### config.mk
export PLATFORM = ihp-sg13g2
export DESIGN_NAME = dram_cmd_issuer
export DESIGN_NICKNAME = d
export VERILOG_FILES = /design/src/rtl/dram_cmd_issuer.sv
export SDC_FILE = /design/constraint.sdc
export NUM_CORES = 1
export LEC_CHECK = 0
export BUFFER_PORTS_ARGS = -buffer_cell sg13g2_buf_4
export CORE_UTILIZATION = 35
export CTS_CLUSTER_DIAMETER = 80
export DETAILED_ROUTE_END_ITERATION = 7
export GPL_TIMING_DRIVEN = 0
export SKIP_LAST_GASP = 1
export SLEW_MARGIN = 20
export SYNTH_ARGS = -nofsm -noshare
export SYNTH_HDL_FRONTEND = slang
export SYNTH_SLANG_ARGS = --single-unit
### constraint.sdc
create_clock -name clk -period 2 [get_ports clk]
set_input_delay 0.5 -clock clk [delete_from_list [all_inputs] [get_ports clk]]
set_output_delay 0.5 -clock clk [all_outputs]
set_load 0.01 [all_outputs]
### src/rtl/dram_cmd_issuer.sv
`default_nettype none
// ==========================================================================
// dram_cmd_issuer : open-page DRAM command issuer with periodic refresh
// Revision 1.0
// ==========================================================================
module dram_cmd_issuer #(
  parameter int ADDRWIDTH     = 17,
  parameter int BANKGROUPS    = 2,
  parameter int BANKSPERGROUP = 2,
  parameter int COLS          = 1024,
  parameter int TRCD          = 4,
  parameter int TRP           = 4,
  parameter int TCCD          = 2,
  parameter int TRFC          = 16,
  parameter int TREFI         = 512,
  localparam int BGWIDTH      = $clog2(BANKGROUPS),
  localparam int BAWIDTH      = $clog2(BANKSPERGROUP),
  localparam int CADDRWIDTH   = $clog2(COLS)
) (
  input  logic                  clk,
  input  logic                  rst,
  input  logic                  halt,
  input  logic                  req_valid,
  output logic                  req_ready,
  input  logic                  req_write,
  input  logic [BGWIDTH:0]      req_bg,
  input  logic [BAWIDTH:0]      req_ba,
  input  logic [ADDRWIDTH-1:0]  req_row,
  input  logic [CADDRWIDTH-1:0] req_col,
  output logic                  ACT,
  output logic                  PR,
  output logic                  PRA,
  output logic                  RD,
  output logic                  WR,
  output logic                  REF,
  output logic [BGWIDTH:0]      bg,
  output logic [BAWIDTH:0]      ba,
  output logic [ADDRWIDTH-1:0]  row,
  output logic [CADDRWIDTH-1:0] column,
  output logic                  ref_busy
);

  localparam int NBANKS = BANKGROUPS * BANKSPERGROUP;
  localparam int BKW    = (NBANKS > 1) ? $clog2(NBANKS) : 1;
  localparam int TMAX1  = (TRCD > TRP) ? TRCD : TRP;
  localparam int TMAX2  = (TCCD > TRFC) ? TCCD : TRFC;
  localparam int TMAX   = (TMAX1 > TMAX2) ? TMAX1 : TMAX2;
  localparam int CNTW   = $clog2(TMAX + 1);
  localparam int RCW    = (TREFI > 1) ? $clog2(TREFI) : 1;
  localparam int AOW    = BGWIDTH + 1 + BAWIDTH + 1 + ADDRWIDTH + CADDRWIDTH;

  typedef enum logic [3:0] {
    IDLE, DECIDE, WAIT_RP, DO_ACT, WAIT_RCD, DO_RW, WAIT_CCD,
    REF_PRA_WAIT, DO_REF, WAIT_RFC
  } state_t;

  state_t                state_q, state_d;
  logic [CNTW-1:0]       cnt_q, cnt_d;
  logic [RCW-1:0]        refcnt_q, refcnt_d;
  logic                  ref_pend_q, ref_pend_d;
  logic [NBANKS-1:0]     open_q, open_d;
  logic [ADDRWIDTH-1:0]  open_row_q [NBANKS];
  logic [ADDRWIDTH-1:0]  open_row_d [NBANKS];
  logic                  wr_q;
  logic [BGWIDTH:0]      bg_q;
  logic [BAWIDTH:0]      ba_q;
  logic [ADDRWIDTH-1:0]  row_q;
  logic [CADDRWIDTH-1:0] col_q;
  logic [AOW-1:0]        addr_q;

  logic                  w_act, w_pr, w_pra, w_rw, w_ref;
  logic                  w_accept;
  logic [BKW-1:0]        w_bank;
  logic                  w_hit;
  logic [AOW-1:0]        w_addr;

  assign w_bank    = BKW'(int'(bg_q) * BANKSPERGROUP + int'(ba_q));
  assign w_hit     = open_q[w_bank] && (open_row_q[w_bank] == row_q);
  assign req_ready = rst & ~halt & (state_q == IDLE) & ~ref_pend_q;
  assign w_accept  = req_valid & req_ready;

  always_comb begin
    state_d    = state_q;
    cnt_d      = cnt_q;
    refcnt_d   = refcnt_q;
    ref_pend_d = ref_pend_q;
    open_d     = open_q;
    open_row_d = open_row_q;
    w_act      = 1'b0;
    w_pr       = 1'b0;
    w_pra      = 1'b0;
    w_rw       = 1'b0;
    w_ref      = 1'b0;
    // Everything, including the refresh timer, freezes while halted.
    if (rst && !halt) begin
      unique case (state_q)
        IDLE: begin
          if (ref_pend_q) begin
            if (|open_q) w_pra = 1'b1;
            else         w_ref = 1'b1;
          end else if (req_valid) begin
            state_d = DECIDE;
          end
        end
        DECIDE: begin
          if (!open_q[w_bank]) w_act = 1'b1;
          else if (w_hit)      w_rw  = 1'b1;
          else                 w_pr  = 1'b1;
        end
        WAIT_RP: begin
          cnt_d = cnt_q - CNTW'(1);
          if (cnt_q == CNTW'(1)) state_d = DO_ACT;
        end
        WAIT_RCD: begin
          cnt_d = cnt_q - CNTW'(1);
          if (cnt_q == CNTW'(1)) state_d = DO_RW;
        end
        WAIT_CCD, WAIT_RFC: begin
          cnt_d = cnt_q - CNTW'(1);
          if (cnt_q == CNTW'(1)) state_d = IDLE;
        end
        REF_PRA_WAIT: begin
          cnt_d = cnt_q - CNTW'(1);
          if (cnt_q == CNTW'(1)) state_d = DO_REF;
        end
        DO_ACT:  w_act = 1'b1;
        DO_RW:   w_rw  = 1'b1;
        DO_REF:  w_ref = 1'b1;
        default: state_d = IDLE;
      endcase

      // Each issued command arms the wait that guards the next one.
      if (w_pr) begin
        open_d[w_bank] = 1'b0;
        state_d        = (TRP == 1) ? DO_ACT : WAIT_RP;
        cnt_d          = CNTW'(TRP - 1);
      end
      if (w_act) begin
        open_d[w_bank]     = 1'b1;
        open_row_d[w_bank] = row_q;
        state_d            = (TRCD == 1) ? DO_RW : WAIT_RCD;
        cnt_d              = CNTW'(TRCD - 1);
      end
      if (w_rw) begin
        state_d = (TCCD == 1) ? IDLE : WAIT_CCD;
        cnt_d   = CNTW'(TCCD - 1);
      end
      if (w_pra) begin
        state_d = (TRP == 1) ? DO_REF : REF_PRA_WAIT;
        cnt_d   = CNTW'(TRP - 1);
      end
      if (w_ref) begin
        open_d     = '0;
        ref_pend_d = 1'b0;
        for (int i = 0; i < NBANKS; i++) open_row_d[i] = '0;
        state_d    = (TRFC == 1) ? IDLE : WAIT_RFC;
        cnt_d      = CNTW'(TRFC - 1);
      end

      // A fresh expiry overrides a same-cycle clear so it is never lost.
      if (refcnt_q == RCW'(TREFI - 1)) begin
        refcnt_d   = '0;
        ref_pend_d = 1'b1;
      end else begin
        refcnt_d = refcnt_q + RCW'(1);
      end
    end
  end

  always_comb begin
    w_addr = addr_q;
    if (w_act || w_pr || w_rw) w_addr = {bg_q, ba_q, row_q, col_q};
    else if (w_pra || w_ref)   w_addr = '0;
    if (!rst)                  w_addr = '0;
  end

  assign {bg, ba, row, column} = w_addr;
  assign ACT      = w_act;
  assign PR       = w_pr;
  assign PRA      = w_pra;
  assign RD       = w_rw & ~wr_q;
  assign WR       = w_rw & wr_q;
  assign REF      = w_ref;
  assign ref_busy = rst & (ref_pend_q | (state_q == REF_PRA_WAIT) |
                           (state_q == DO_REF) | (state_q == WAIT_RFC));

  always_ff @(posedge clk) begin
    if (!rst) begin
      state_q    <= IDLE;
      cnt_q      <= '0;
      refcnt_q   <= '0;
      ref_pend_q <= 1'b0;
      open_q     <= '0;
      for (int i = 0; i < NBANKS; i++) open_row_q[i] <= '0;
      wr_q       <= 1'b0;
      bg_q       <= '0;
      ba_q       <= '0;
      row_q      <= '0;
      col_q      <= '0;
      addr_q     <= '0;
    end else begin
      state_q    <= state_d;
      cnt_q      <= cnt_d;
      refcnt_q   <= refcnt_d;
      ref_pend_q <= ref_pend_d;
      open_q     <= open_d;
      open_row_q <= open_row_d;
      addr_q     <= w_addr;
      if (w_accept) begin
        wr_q  <= req_write;
        bg_q  <= req_bg;
        ba_q  <= req_ba;
        row_q <= req_row;
        col_q <= req_col;
      end
    end
  end

endmodule
`default_nettype wire

-- After elaboration in Yosys (flattened, before gate mapping)
Index checks and enable logic that the tools add are counted.
- bits of input ports: 36
- word-level logic and storage cells: 142
- output and inout bits: 39
- memory bits (read-only): 0
- bits in writable memories: 0
- memories kept: 0
- register bits after elaboration: 154
- latch bits: 0
- multiply operators: 0
- shift operators: 0
- divide/modulo/power cells: 0
- equal/unequal tests: 19
- reduce and logical (&&, ||, !) cells: 20
- bitwise logic cells: 17
- multiplexer cells: 64
- add/subtract/negate cells: 3
- magnitude comparators: 4
- operators by type and width (kind ; number):
    $mux W68 ; 2
    $mux W31 ; 3
    $bwmux W68 ; 1
    $mux W4 ; 15
    $mux W17 ; 3
    $bmux W17 S2 ; 1
    $demux W17 S2 ; 1
    $mux W5 ; 6
    $mux W1 ; 25
    $pmux W4 S6 ; 1
    $ne A7 B2 Y1 const B ; 3
    $ne A7 B7 Y1 const B ; 3
    $eq A17 B17 Y1 ; 1
    $eq A4 B3 Y1 const B ; 4
    $add A9 B1 Y9 const B ; 1
    $eq A9 B9 Y1 const B ; 1
    $mux W9 ; 1
    $eq A4 B2 Y1 const B ; 2
    $eq A4 B4 Y1 const B ; 2
    $reduce_and A8 Y1 ; 1
    $reduce_or A4 Y1 ; 2
    $and A1 B1 Y1 ; 7
    $ne A6 B1 Y1 const B ; 1
    $pmux W1 S2 ; 3
    other kinds (25) ; 37

-- Logic depth before layout (Yosys ltp)
Gate-level depths: netlist of the first run.
- depth after elaboration: 16
- depth in mapped cells: 11

-- Worst setup path after synthesis of the first run
OpenSTA, ideal clock, no wires.
- path kind: flip-flop to output port
- from: register bg_q[0]
- to: output port RD
- required time: 1500 ps
- stages on the path, launching flop included: 10
- path buffers: 2
- path slack: 71 ps
- arrival: 1429 ps
- path through: dfrbpq_1 -> xnor2_1 -> buf_8 -> buf_16 -> mux4_1 -> xnor2_1 -> nand4_1 -> nor4_2 -> a22oi_1 -> nor3_1
- cells in the longest elaborated chain, start to end: 13
- elaborated cells on any way between the ends: 15
- RTL lines (what ; RTL line ; RTL):
    from (decl) ; 65 ; logic [BGWIDTH:0] bg_q;
    from (signal assigned) ; 211 ; bg_q <= req_bg;
    $add A2 B2 Y2 * ; 77 ; assign w_bank = BKW'(int'(bg_q) * BANKSPERGROUP + int'(ba_q));
    $not A2 Y3 (implied by the code) ; 78 ; assign w_hit = open_q[w_bank] && (open_row_q[w_bank] == row_q);
    $bmux W17 S2 ; 78 ;
    $mux W17 (implied by the code) (2 in a row) ; 78 ;
    $eq A17 B17 Y1 ; 78 ;
    $logic_and A1 B1 Y1 ; 78 ;
    $mux W1 ; 107 ; else if (w_hit) w_rw = 1'b1;
    $mux W1 * ; 106 ; if (!open_q[w_bank]) w_act = 1'b1;
    $pmux W1 S2 * ; 96 ; unique case (state_q)
    $mux W1 * (2 in a row) ; 95 ; if (rst && !halt) begin
    $and A1 B1 Y1 * ; 181 ; assign RD = w_rw & ~wr_q;
    to (decl) ; 33 ; output logic RD,
Every way passes the cells marked *; elsewhere a longest branch is shown, timed or not. The select of a mux whose other input is x is not followed.

-- Final worst setup path of the first run
Ends and elaborated chain as after synthesis.

==> results.cfg, run 1 <==
[sta]
tns_ns = -12.24
period_share = 1.30
clock_skew_ns = 0.0262
timing.fmax_ghz = 0.383
relSlewSlack = 0.851
finalSetupViolCount = 91
slew_violations = 0
fin_crit_ns = 2.61
setup_slack_ns = -0.608
hold_violations = 0
rsz0062_at_grt = yes
worst_pin_slew_ns = 0.373
drv_fanout = 1

[finish]
antenna_cells = 0
drive_gt1_frac = 0.206
final_cell_mix = 154 x tiehi, 146 x dfrbpq_1, 115 x buf_1, 106 x nand2_1, 92 x buf_4
finalNetCount = 1284
area.growth.synth_to_final_pct = 39.5
final_common_cell = tiehi

[status]
status = complete, but fails checks
violations = max-fanout violations, negative setup slack

[hold_path]
min_path_type = flip-flop to flip-flop
min_to = open_row_q[4]
hp-start = open_row_q[4]
hold_depth = 2

[global_routing]
grt_overflow_total = 0
grtUsageTotal = 0.0823
grt_pass1_vias = 7386
antenna_found_initial = 0
grt_first_pass_wirelength_mm = 53.5
grt_max_degree = 17

[power_and_ir_drop]
power.internal_w = 0.00698
p_per_area_nw_per_um2 = 416
vdd_drop_max_mv = 9.90
seqPwrFrac = 0.507
switching_share = 0.167
p_clk_frac = 0.409
combPwrFrac = 0.083
total_power_w = 0.00839
p_sw_w = 0.00140
p_leak_nw = 1430

[floorplanning]
die_h_um = 238
die_area_um2 = 56700
die_x_um = 238
taps = 0
rows = 53
io_pins = 75
coreArea_um2 = 40600
start_util = 0.356

[worst_setup_path]
critPathMaxStageDelay_ns = 0.22
worst_setup_path_start_kind = flip-flop
cpMostUsedCell = buf_16
cp_max_fo = 6
cp.required_ns = 1.50
r2r_start = ba_q[1]
critical_path.cell_chain = xnor2_1 > buf_8 > buf_16 > buf_16 > buf_16 > mux4_1 > xnor2_1 > nand4_1 > buf_2 > nor4_2 > a22oi_1 > buf_4 > nor3_2 > buf_4
worstPathArrival_ns = 2.11
critPathKind = flip-flop to output port
reg2reg_setup_slack_ns = -0.23
ff2ff_path_depth = 20
critical_path_buf_inv_count = 7
slowest_stage = mux4_1
cp-end-kind = output port
reg2reg_to = open_row_q[12]
crit_family = buffers and inverters

[place]
hpwl_mm = 25.0
port_buffers = 73
gp_congestion = 0.508
pre_cts_ws_ns = -1.21

[routing]
highest_layer = Metal5
dr_wl_metal4_mm = 1.89
postRouteAntennaNets = 0
firstDrtPassIters = 7
drc = 0
wl_metal2_mm = 18.9
wl_per_cell_um = 28.2
viasPerCell = 5.86
routed-wl-metal3_mm = 14.5
drt_iter0_drc = 512
wl_mm = 35.3
vias = 7334

[synth]
synthCells = 845
synth_comb_area_leader = simple AND/OR/NAND/NOR gates
synth_area_leaders = dfrbpq_1 52%, nand2_1 5.9%, a21oi_1 5.2%
synth_xor_area_frac = 0.0281
synth-seq-area-share = 0.522
synth_top_area_frac = 0.522
ys_seq_elements = 154
netlist_area_um2 = 14500
yosys_warnings = 1
synth-compound-area-share = 0.111
synth-simple-area-share = 0.182
syn_area_per_cell_um2 = 17.1
yosysUniqueCellTypes = 33
synthMuxAreaShare = 0.0889
synth_top_area_cell = dfrbpq_1

[clock_tree]
cts_tree = built
insertion_delay_ns = 0.38
cts_root_buf = buf_8
holdBufCountCts = 0
clk_path_buf_depth = 3
cts.sinks = 154
htreeDepth = 5
clk_pin_slew_worst_paths_ns = 0.03
cts_buffers = 49

[run]
max_cap_violations = 0
worst max-delay path by stage:
stage	from	to	slack, ns	depth (start not counted)
after floorplan	bg_q[0]	RD	0.07	9
after global placement	rst	row[14]	-0.41	7
after detailed placement	bg_q[0]	WR	-1.21	12
after CTS	ba_q[1]	WR	-0.67	13
after global routing	bg_q[0]	RD	-0.80	13
final	bg_q[0]	RD	-0.61	14
kinds of logic (layout without fill, tap and decap cells):
family	count (synthesis)	in the layout
mux	51	51
flops	154	154
simple gates	310	310
compound gates	172	172
xor+xnor	28	28
buf+inv	129	383
other cells	1	154
registers in the layout (all words and copies together), names as in the netlist:
signal      count
state_q         4
open_q          4
refcnt_q        9
addr_q         31
ref_pend_q      1
row_q          17
wr_q            1
cnt_q           5
open_row_q     68
ba_q            2
bg_q            2
col_q          10
power groups by stage:
stage               clock network (W)  registers (W)  logic, W
global route                  0.00361        0.00426  0.000751
detailed placement                  0        0.00428  0.000491
CTS                           0.00346        0.00425  0.000640
floorplan                           0        0.00428  0.000321
finish                        0.00343        0.00426  0.000700
global placement                    0        0.00428  0.000456
Yosys cell counts (all sizes together):
library cell and count:
and3 4, inv 49, and4 1, or2 2, mux2 33, a21o 2, nand4 4, xor2 4
nor3 10, nand3 73, nor2 23, nor2b 16, a221oi 6, nand2b 5, nand2 122, buf 80
dfrbpq 154, nor4 7, mux4 18, a21oi 83, and2 43, tiehi 1, a22oi 4, o21ai 77
xnor2 24
worst reg2reg max path: cells and delay by family (launching register included):
kind | cells | stage delay [ns]
XOR/XNOR | 1 | 0.20
flip-flops | 1 | 0.19
AO/OA/AOI/OAI | 1 | 0.10
AND/OR/NAND/NOR | 3 | 0.34
buffers and inverters | 15 | 1.27
layer usage:
layer | track usage | vias to the layer above
Metal5 | 0 | -
Metal4 | 0.00562 | 6
Metal3 | 0.122 | 257
Metal2 | 0.211 | 3413
Metal1 | - | 3658
layout make-up:
type	instances	area (um^2)
sequential	154	7560
clock inverter	6	32.7
clock buffer	49	1500
buffer	75	836
inverter	49	276
fill	2272	20400
tie	154	1120
timing repair buffer	204	2790
multi-input combinational	561	6040
stage by stage:
stage,hold slack [ns],util,area [um^2],instances
CTS,0.295,0.487,19800,1241
global placement,0.282,0.410,16600,1071
global route,0.305,0.497,20200,1252
finish,0.292,0.497,20200,1252
floorplan,0.273,-,15600,998
detailed placement,0.288,0.418,17000,1119
timing repair:
item / 4_1_cts / 5_1_grt
resized for setup: 120 / 56
endpoints found under the setup margin: 99 / 148
setup buffers: 77 / 28
pin swaps: 25 / 34
No activity file was read; power rests on OpenSTA's default activity.
==> run 2, diff against run 1 <==
SKIP_LAST_GASP = not set   (was 1)
==> run 2 against run 1 <==
Effect of this change:
- the flow still finishes with violations (max-fanout violations, negative setup slack)
- die area is the same
- first-iteration DRC count decreased by 5.7%
- clock skew decreased by 0.019 ns
- critical endpoint is now WR
- worst setup slack improved by 0.0086 ns
- core utilization rose by 0.063 points
- non-clock buffer count fell by 3
- combinational power barely moved
==> results.cfg, run 2 (same netlist as run 1, synthesis figures left out) <==
[status]
status = complete, but fails checks
violations = max-fanout violations, negative setup slack

[place]
hpwl_mm = 25.0
placed_cells = 1119
gp_congestion = 0.508
port_buffers = 73
pre_cts_ws_ns = -1.21

[sta]
hold_violations = 0
drv_fanout = 1
fin_crit_ns = 2.60
setup_slack_ns = -0.600
rsz0062_at_grt = yes
worst_pin_slew_ns = 0.273
clock_skew_ns = 0.00689
tns_ns = -11.67
period_share = 1.30
timing.fmax_ghz = 0.385
slew_violations = 0
finalSetupViolCount = 76
fin_hold_ws_ns = 0.292
relSlewSlack = 0.891

[finish]
final_cell_mix = 154 x tiehi, 146 x dfrbpq_1, 108 x nand2_1, 108 x buf_1, 93 x buf_4
final_common_cell = tiehi
largest_reg_flops = 68
drive_gt1_frac = 0.210
top_regs = open_row_q x68, addr_q x31, row_q x17
instances_no_fill = 1249
largest_register = open_row_q
area.growth.synth_to_final_pct = 39.6
finalNetCount = 1281
antenna_cells = 0

[hold_path]
min_path_type = flip-flop to flip-flop

[routing]
viasPerCell = 5.82
postRouteAntennaNets = 0
vias = 7272
drt_iter0_drc = 483
wl_per_cell_um = 28.2
firstDrtPassIters = 5
drc = 0
wl_mm = 35.3

[clock_tree]
clk_path_buf_depth = 3
cts.sinks = 154
cts_buffers = 49
insertion_delay_ns = 0.37
cts_root_buf = buf_8
htreeDepth = 5
cts_tree = built
clk_pin_slew_worst_paths_ns = 0.03

[power_and_ir_drop]
switching_share = 0.168
p_clk_frac = 0.409
seqPwrFrac = 0.507
power.internal_w = 0.00698
vdd_drop_max_mv = 10.0
p_leak_nw = 1420
combPwrFrac = 0.083
p_sw_w = 0.00141
p_per_area_nw_per_um2 = 416

[worst_setup_path]
worstPathArrival_ns = 2.10
cp_max_fo = 7
cp-end-kind = output port
critical_path_buf_inv_count = 5
crit_family = buffers and inverters
critPathKind = flip-flop to output port
worst_setup_path_start_kind = flip-flop
critPathMaxStageDelay_ns = 0.24
critical_path.cell_chain = xnor2_1 > buf_8 > buf_16 > buf_8 > mux4_1 > xnor2_1 > nand4_1 > nor3_2 > a22oi_1 > buf_4 > nor3_2 > buf_4
cp.required_ns = 1.50
slowest_stage = mux4_1

[floorplanning]
taps = 0
coreArea_um2 = 40600
start_util = 0.356
die_x_um = 238
rows = 53
die_area_um2 = 56700
die_h_um = 238
io_pins = 75

[global_routing]
antenna_found_initial = 0
grtUsageTotal = 0.0825
grt_overflow_total = 0
grt_pass1_vias = 7367
grt_first_pass_wirelength_mm = 53.6
grt_max_degree = 17

[run]
max_cap_violations = 0
-- run 2: worst reg2reg max path, stage delays in order (launching register included) --
cell      delay (ns)
dfrbpq_2        0.19
buf_1           0.12
xor2_1          0.20
buf_1           0.11
buf_1           0.07
buf_1           0.07
buf_1           0.06
buf_1           0.07
buf_1           0.06
buf_1           0.06
buf_1           0.06
buf_1           0.07
buf_1           0.07
buf_1           0.08
and2_1          0.12
nand2_2         0.08
and2_1          0.09
buf_2           0.13
buf_4           0.11
buf_4           0.11
nand2_1         0.06
a21oi_1         0.07
-- run 2: layer usage --
layer | wire length (um) | track usage | up-vias
Metal1 | - | - | 3651
Metal4 | 1990 | 0.00562 | 5
Metal3 | 14600 | 0.123 | 247
Metal5 | 20 | 0 | -
Metal2 | 18700 | 0.212 | 3369
-- run 2: area by class of cell --
| type | count | area (um^2) |
|---|---|---|
| Clock inverter | 6 | 32.7 |
| Clock buffer | 49 | 1500 |
| Fill cell | 2284 | 20400 |
| Sequential cell | 154 | 7560 |
| Timing Repair Buffer | 203 | 2880 |
| Tie cell | 154 | 1120 |
| Inverter | 49 | 276 |
| Multi-Input combinational cell | 561 | 6050 |
| Buffer | 73 | 764 |
-- run 2: final timing paths --
path | from | end | slack, ns | cells after the start
worst max register to register | ba_q[1] | open_row_q[13] | -0.17 | 21
worst min register to register | open_row_q[4] | open_row_q[4] | 0.29 | 2
worst min-delay path | open_row_q[4] | open_row_q[4] | 0.29 | 2
worst max-delay path | bg_q[0] | WR | -0.60 | 12
-- run 2: timing repair --
action | CTS | global route
cloned | 0 | 0
gates resized for setup | 133 | 58
hold buffers | 0 | 0
endpoints found under the hold margin | 0 | 0
pin swaps | 31 | 31
setup buffers | 77 | 27
setup endpoints to repair | 99 | 148
-- run 2: power by group through the flow --
stage | Combinational (W) | Clock (W) | Sequential [W]
6_report | 0.000700 | 0.00343 | 0.00426
3_3_place_gp | 0.000456 | 0 | 0.00428
3_5_place_dp | 0.000491 | 0 | 0.00428
5_1_grt | 0.000752 | 0.00361 | 0.00426
2_1_floorplan | 0.000321 | 0 | 0.00428
4_1_cts | 0.000648 | 0.00346 | 0.00425
-- run 2: per-stage QoR --
| step | total power, W | area [um^2] | util |
|---|---|---|---|
| floorplan | 0.00460 | 15600 | - |
| global placement | 0.00474 | 16600 | 0.410 |
| detailed placement | 0.00478 | 17000 | 0.418 |
| CTS | 0.00836 | 19900 | 0.489 |
| global route | 0.00861 | 20200 | 0.497 |
| finish | 0.00839 | 20200 | 0.497 |
==> run 3, diff against run 2 <==
CELL_PAD_IN_SITES_DETAIL_PLACEMENT = 0   (was not set)
CELL_PAD_IN_SITES_GLOBAL_PLACEMENT = 1   (was not set)
PLACE_DENSITY_LB_ADDON = 0.1   (was not set)
==> run 3 against run 2 <==
Effect of this change:
- the run still ends with max-fanout violations, negative setup slack unresolved
- sequential power barely moved
- critical path depth up 2
- global-route usage is 0.16 points higher
- clock power hardly changed
- sequential share of layout area decreased by 0.70 points
- clock skew up 0.0019 ns
- worst setup slack lost 0.033 ns
- core utilization up 0.93 points
- register-to-register slack about the same
- power is 0.31% higher
- non-clock buffer count up 27
- first-iteration DRC count down 31%
==> results.cfg, run 3 (same netlist as run 1, synthesis figures left out) <==
[status]
status = complete, but fails checks
violations = max-fanout violations, negative setup slack

[sta]
worst_pin_slew_ns = 0.311
period_share = 1.32
slew_violations = 0
setup_slack_ns = -0.632
timing.fmax_ghz = 0.380
relSlewSlack = 0.876
drv_fanout = 1
clock_skew_ns = 0.00884
finalSetupViolCount = 66
hold_violations = 0
fin_crit_ns = 2.63
rsz0062_at_grt = yes
tns_ns = -10.88

[clock_tree]
htreeDepth = 5
cts_buffers = 49
cts_tree = built
insertion_delay_ns = 0.37
clk_path_buf_depth = 3
cts.sinks = 154
cts_root_buf = buf_8
clk_pin_slew_worst_paths_ns = 0.03

[power_and_ir_drop]
p_per_area_nw_per_um2 = 409
vdd_drop_max_mv = 12.8
p_leak_nw = 1400

[place]
gp_congestion = 0.481
port_buffers = 73
hpwl_mm = 25.4

[floorplanning]
start_util = 0.356
die_h_um = 238
coreArea_um2 = 40600
io_pins = 75
die_x_um = 238
rows = 53
taps = 0
die_area_um2 = 56700

[global_routing]
grt_first_pass_wirelength_mm = 54.2
grt_pass1_vias = 7451
antenna_found_initial = 0
grtUsageTotal = 0.0841
grt_overflow_total = 0
grt_max_degree = 17

[routing]
drc = 0
drt_iter0_drc = 335
postRouteAntennaNets = 0
firstDrtPassIters = 5
wl_per_cell_um = 28.2
viasPerCell = 5.51
vias = 7034
wl_mm = 36.0

[worst_setup_path]
cp.required_ns = 1.50
r2r_start = ba_q[1]
cp-end-kind = output port
reg2reg_to = open_row_q[65]
critPathKind = flip-flop to output port
crit_end = WR
ff2ff_path_depth = 20
cp_max_fo = 6
worstPathArrival_ns = 2.13
cp-startpoint = bg_q[0]
worst_setup_path_start_kind = flip-flop
reg2reg_setup_slack_ns = -0.18

[finish]
top_regs = open_row_q x68, addr_q x31, row_q x17
multi_input_area_um2 = 6080
largest_register = open_row_q
final_common_cell = tiehi
final-seq-area_um2 = 7560
area.growth.synth_to_final_pct = 42.3
largest_reg_flops = 68
final_cell_mix = 154 x tiehi, 147 x dfrbpq_1, 137 x buf_1, 102 x nand2_1, 100 x buf_4
fillers = 2318
finalNetCount = 1308
drive_gt1_frac = 0.208
final_core_util = 0.507
antenna_cells = 0

[run]
max_cap_violations = 0

[hold_path]
min_path_type = flip-flop to flip-flop
## run 3: cell types whose count changed in the layout (fill, tap and decap cells not counted), sizes merged
cell and delta:
buf +27
## run 3: area by class of cell
| type | instances | share of cell area |
|---|---|---|
| plain buffers | 73 | 0.0401 |
| clock buffers | 49 | 0.0732 |
| clock inverters | 6 | 0.00159 |
| inverters | 49 | 0.0134 |
| multi-input cells | 561 | 0.296 |
| flip-flops and latches | 154 | 0.368 |
| tie cells | 154 | 0.0544 |
| repair buffers | 230 | 0.154 |
## run 3: how the worst min path moves through the flow
stage	startpoint	end	slack [ns]	depth (start not counted)
CTS	open_row_q[55]	open_row_q[55]	0.29	2
floorplan	open_row_q[66]	open_row_q[66]	0.27	2
global placement	open_row_q[55]	open_row_q[55]	0.28	2
detailed placement	open_row_q[44]	open_row_q[44]	0.29	2
finish	col_q[7]	addr_q[7]	0.29	2
global route	col_q[5]	addr_q[5]	0.31	2
## run 3: critical path, stage by stage (launching register included)
cell and delay [ns]:
dfrbpq_2 0.19, xnor2_1 0.12, buf_8 0.11, buf_16 0.07, buf_16 0.07, buf_16 0.07
buf_1 0.09, mux4_1 0.24, xnor2_1 0.09, nand3_1 0.18, nor4_2 0.17, a22oi_1 0.08
buf_4 0.11, nor3_2 0.08, buf_4 0.12
## run 3: power breakdown
part / internal (W) / switching, W
clock: 0.00238 / 0.00107
sequential: 0.00424 / 0.0000205
combinational: 0.000372 / 0.000333
total: 0.00699 / 0.00143
## run 3: repair_timing
item,4_1_cts,5_1_grt
setup buffers,89,50
endpoints found under the setup margin,116,141
hold buffers,0,0
gates resized for setup,135,68
gates cloned,0,0
pin swaps,25,23
## run 3: through the flow
step,worst slack [ns],std cells,cell area [um^2],hold slack (ns),power (W)
global placement,-0.660,1071,16600,0.282,0.00476
finish,-0.632,1276,20600,0.291,0.00841
CTS,-0.663,1245,19900,0.293,0.00840
detailed placement,-1.31,1119,17000,0.287,0.00478
floorplan,0.0707,998,15600,0.273,0.00460
global route,-0.792,1276,20600,0.305,0.00867
## run 3: layer usage
layer	global-route usage	routed length (um)	vias up
Metal5	0	3	-
Metal4	0	858	2
Metal3	0.146	17300	104
Metal2	0.194	17900	3213
Metal1	-	-	3715
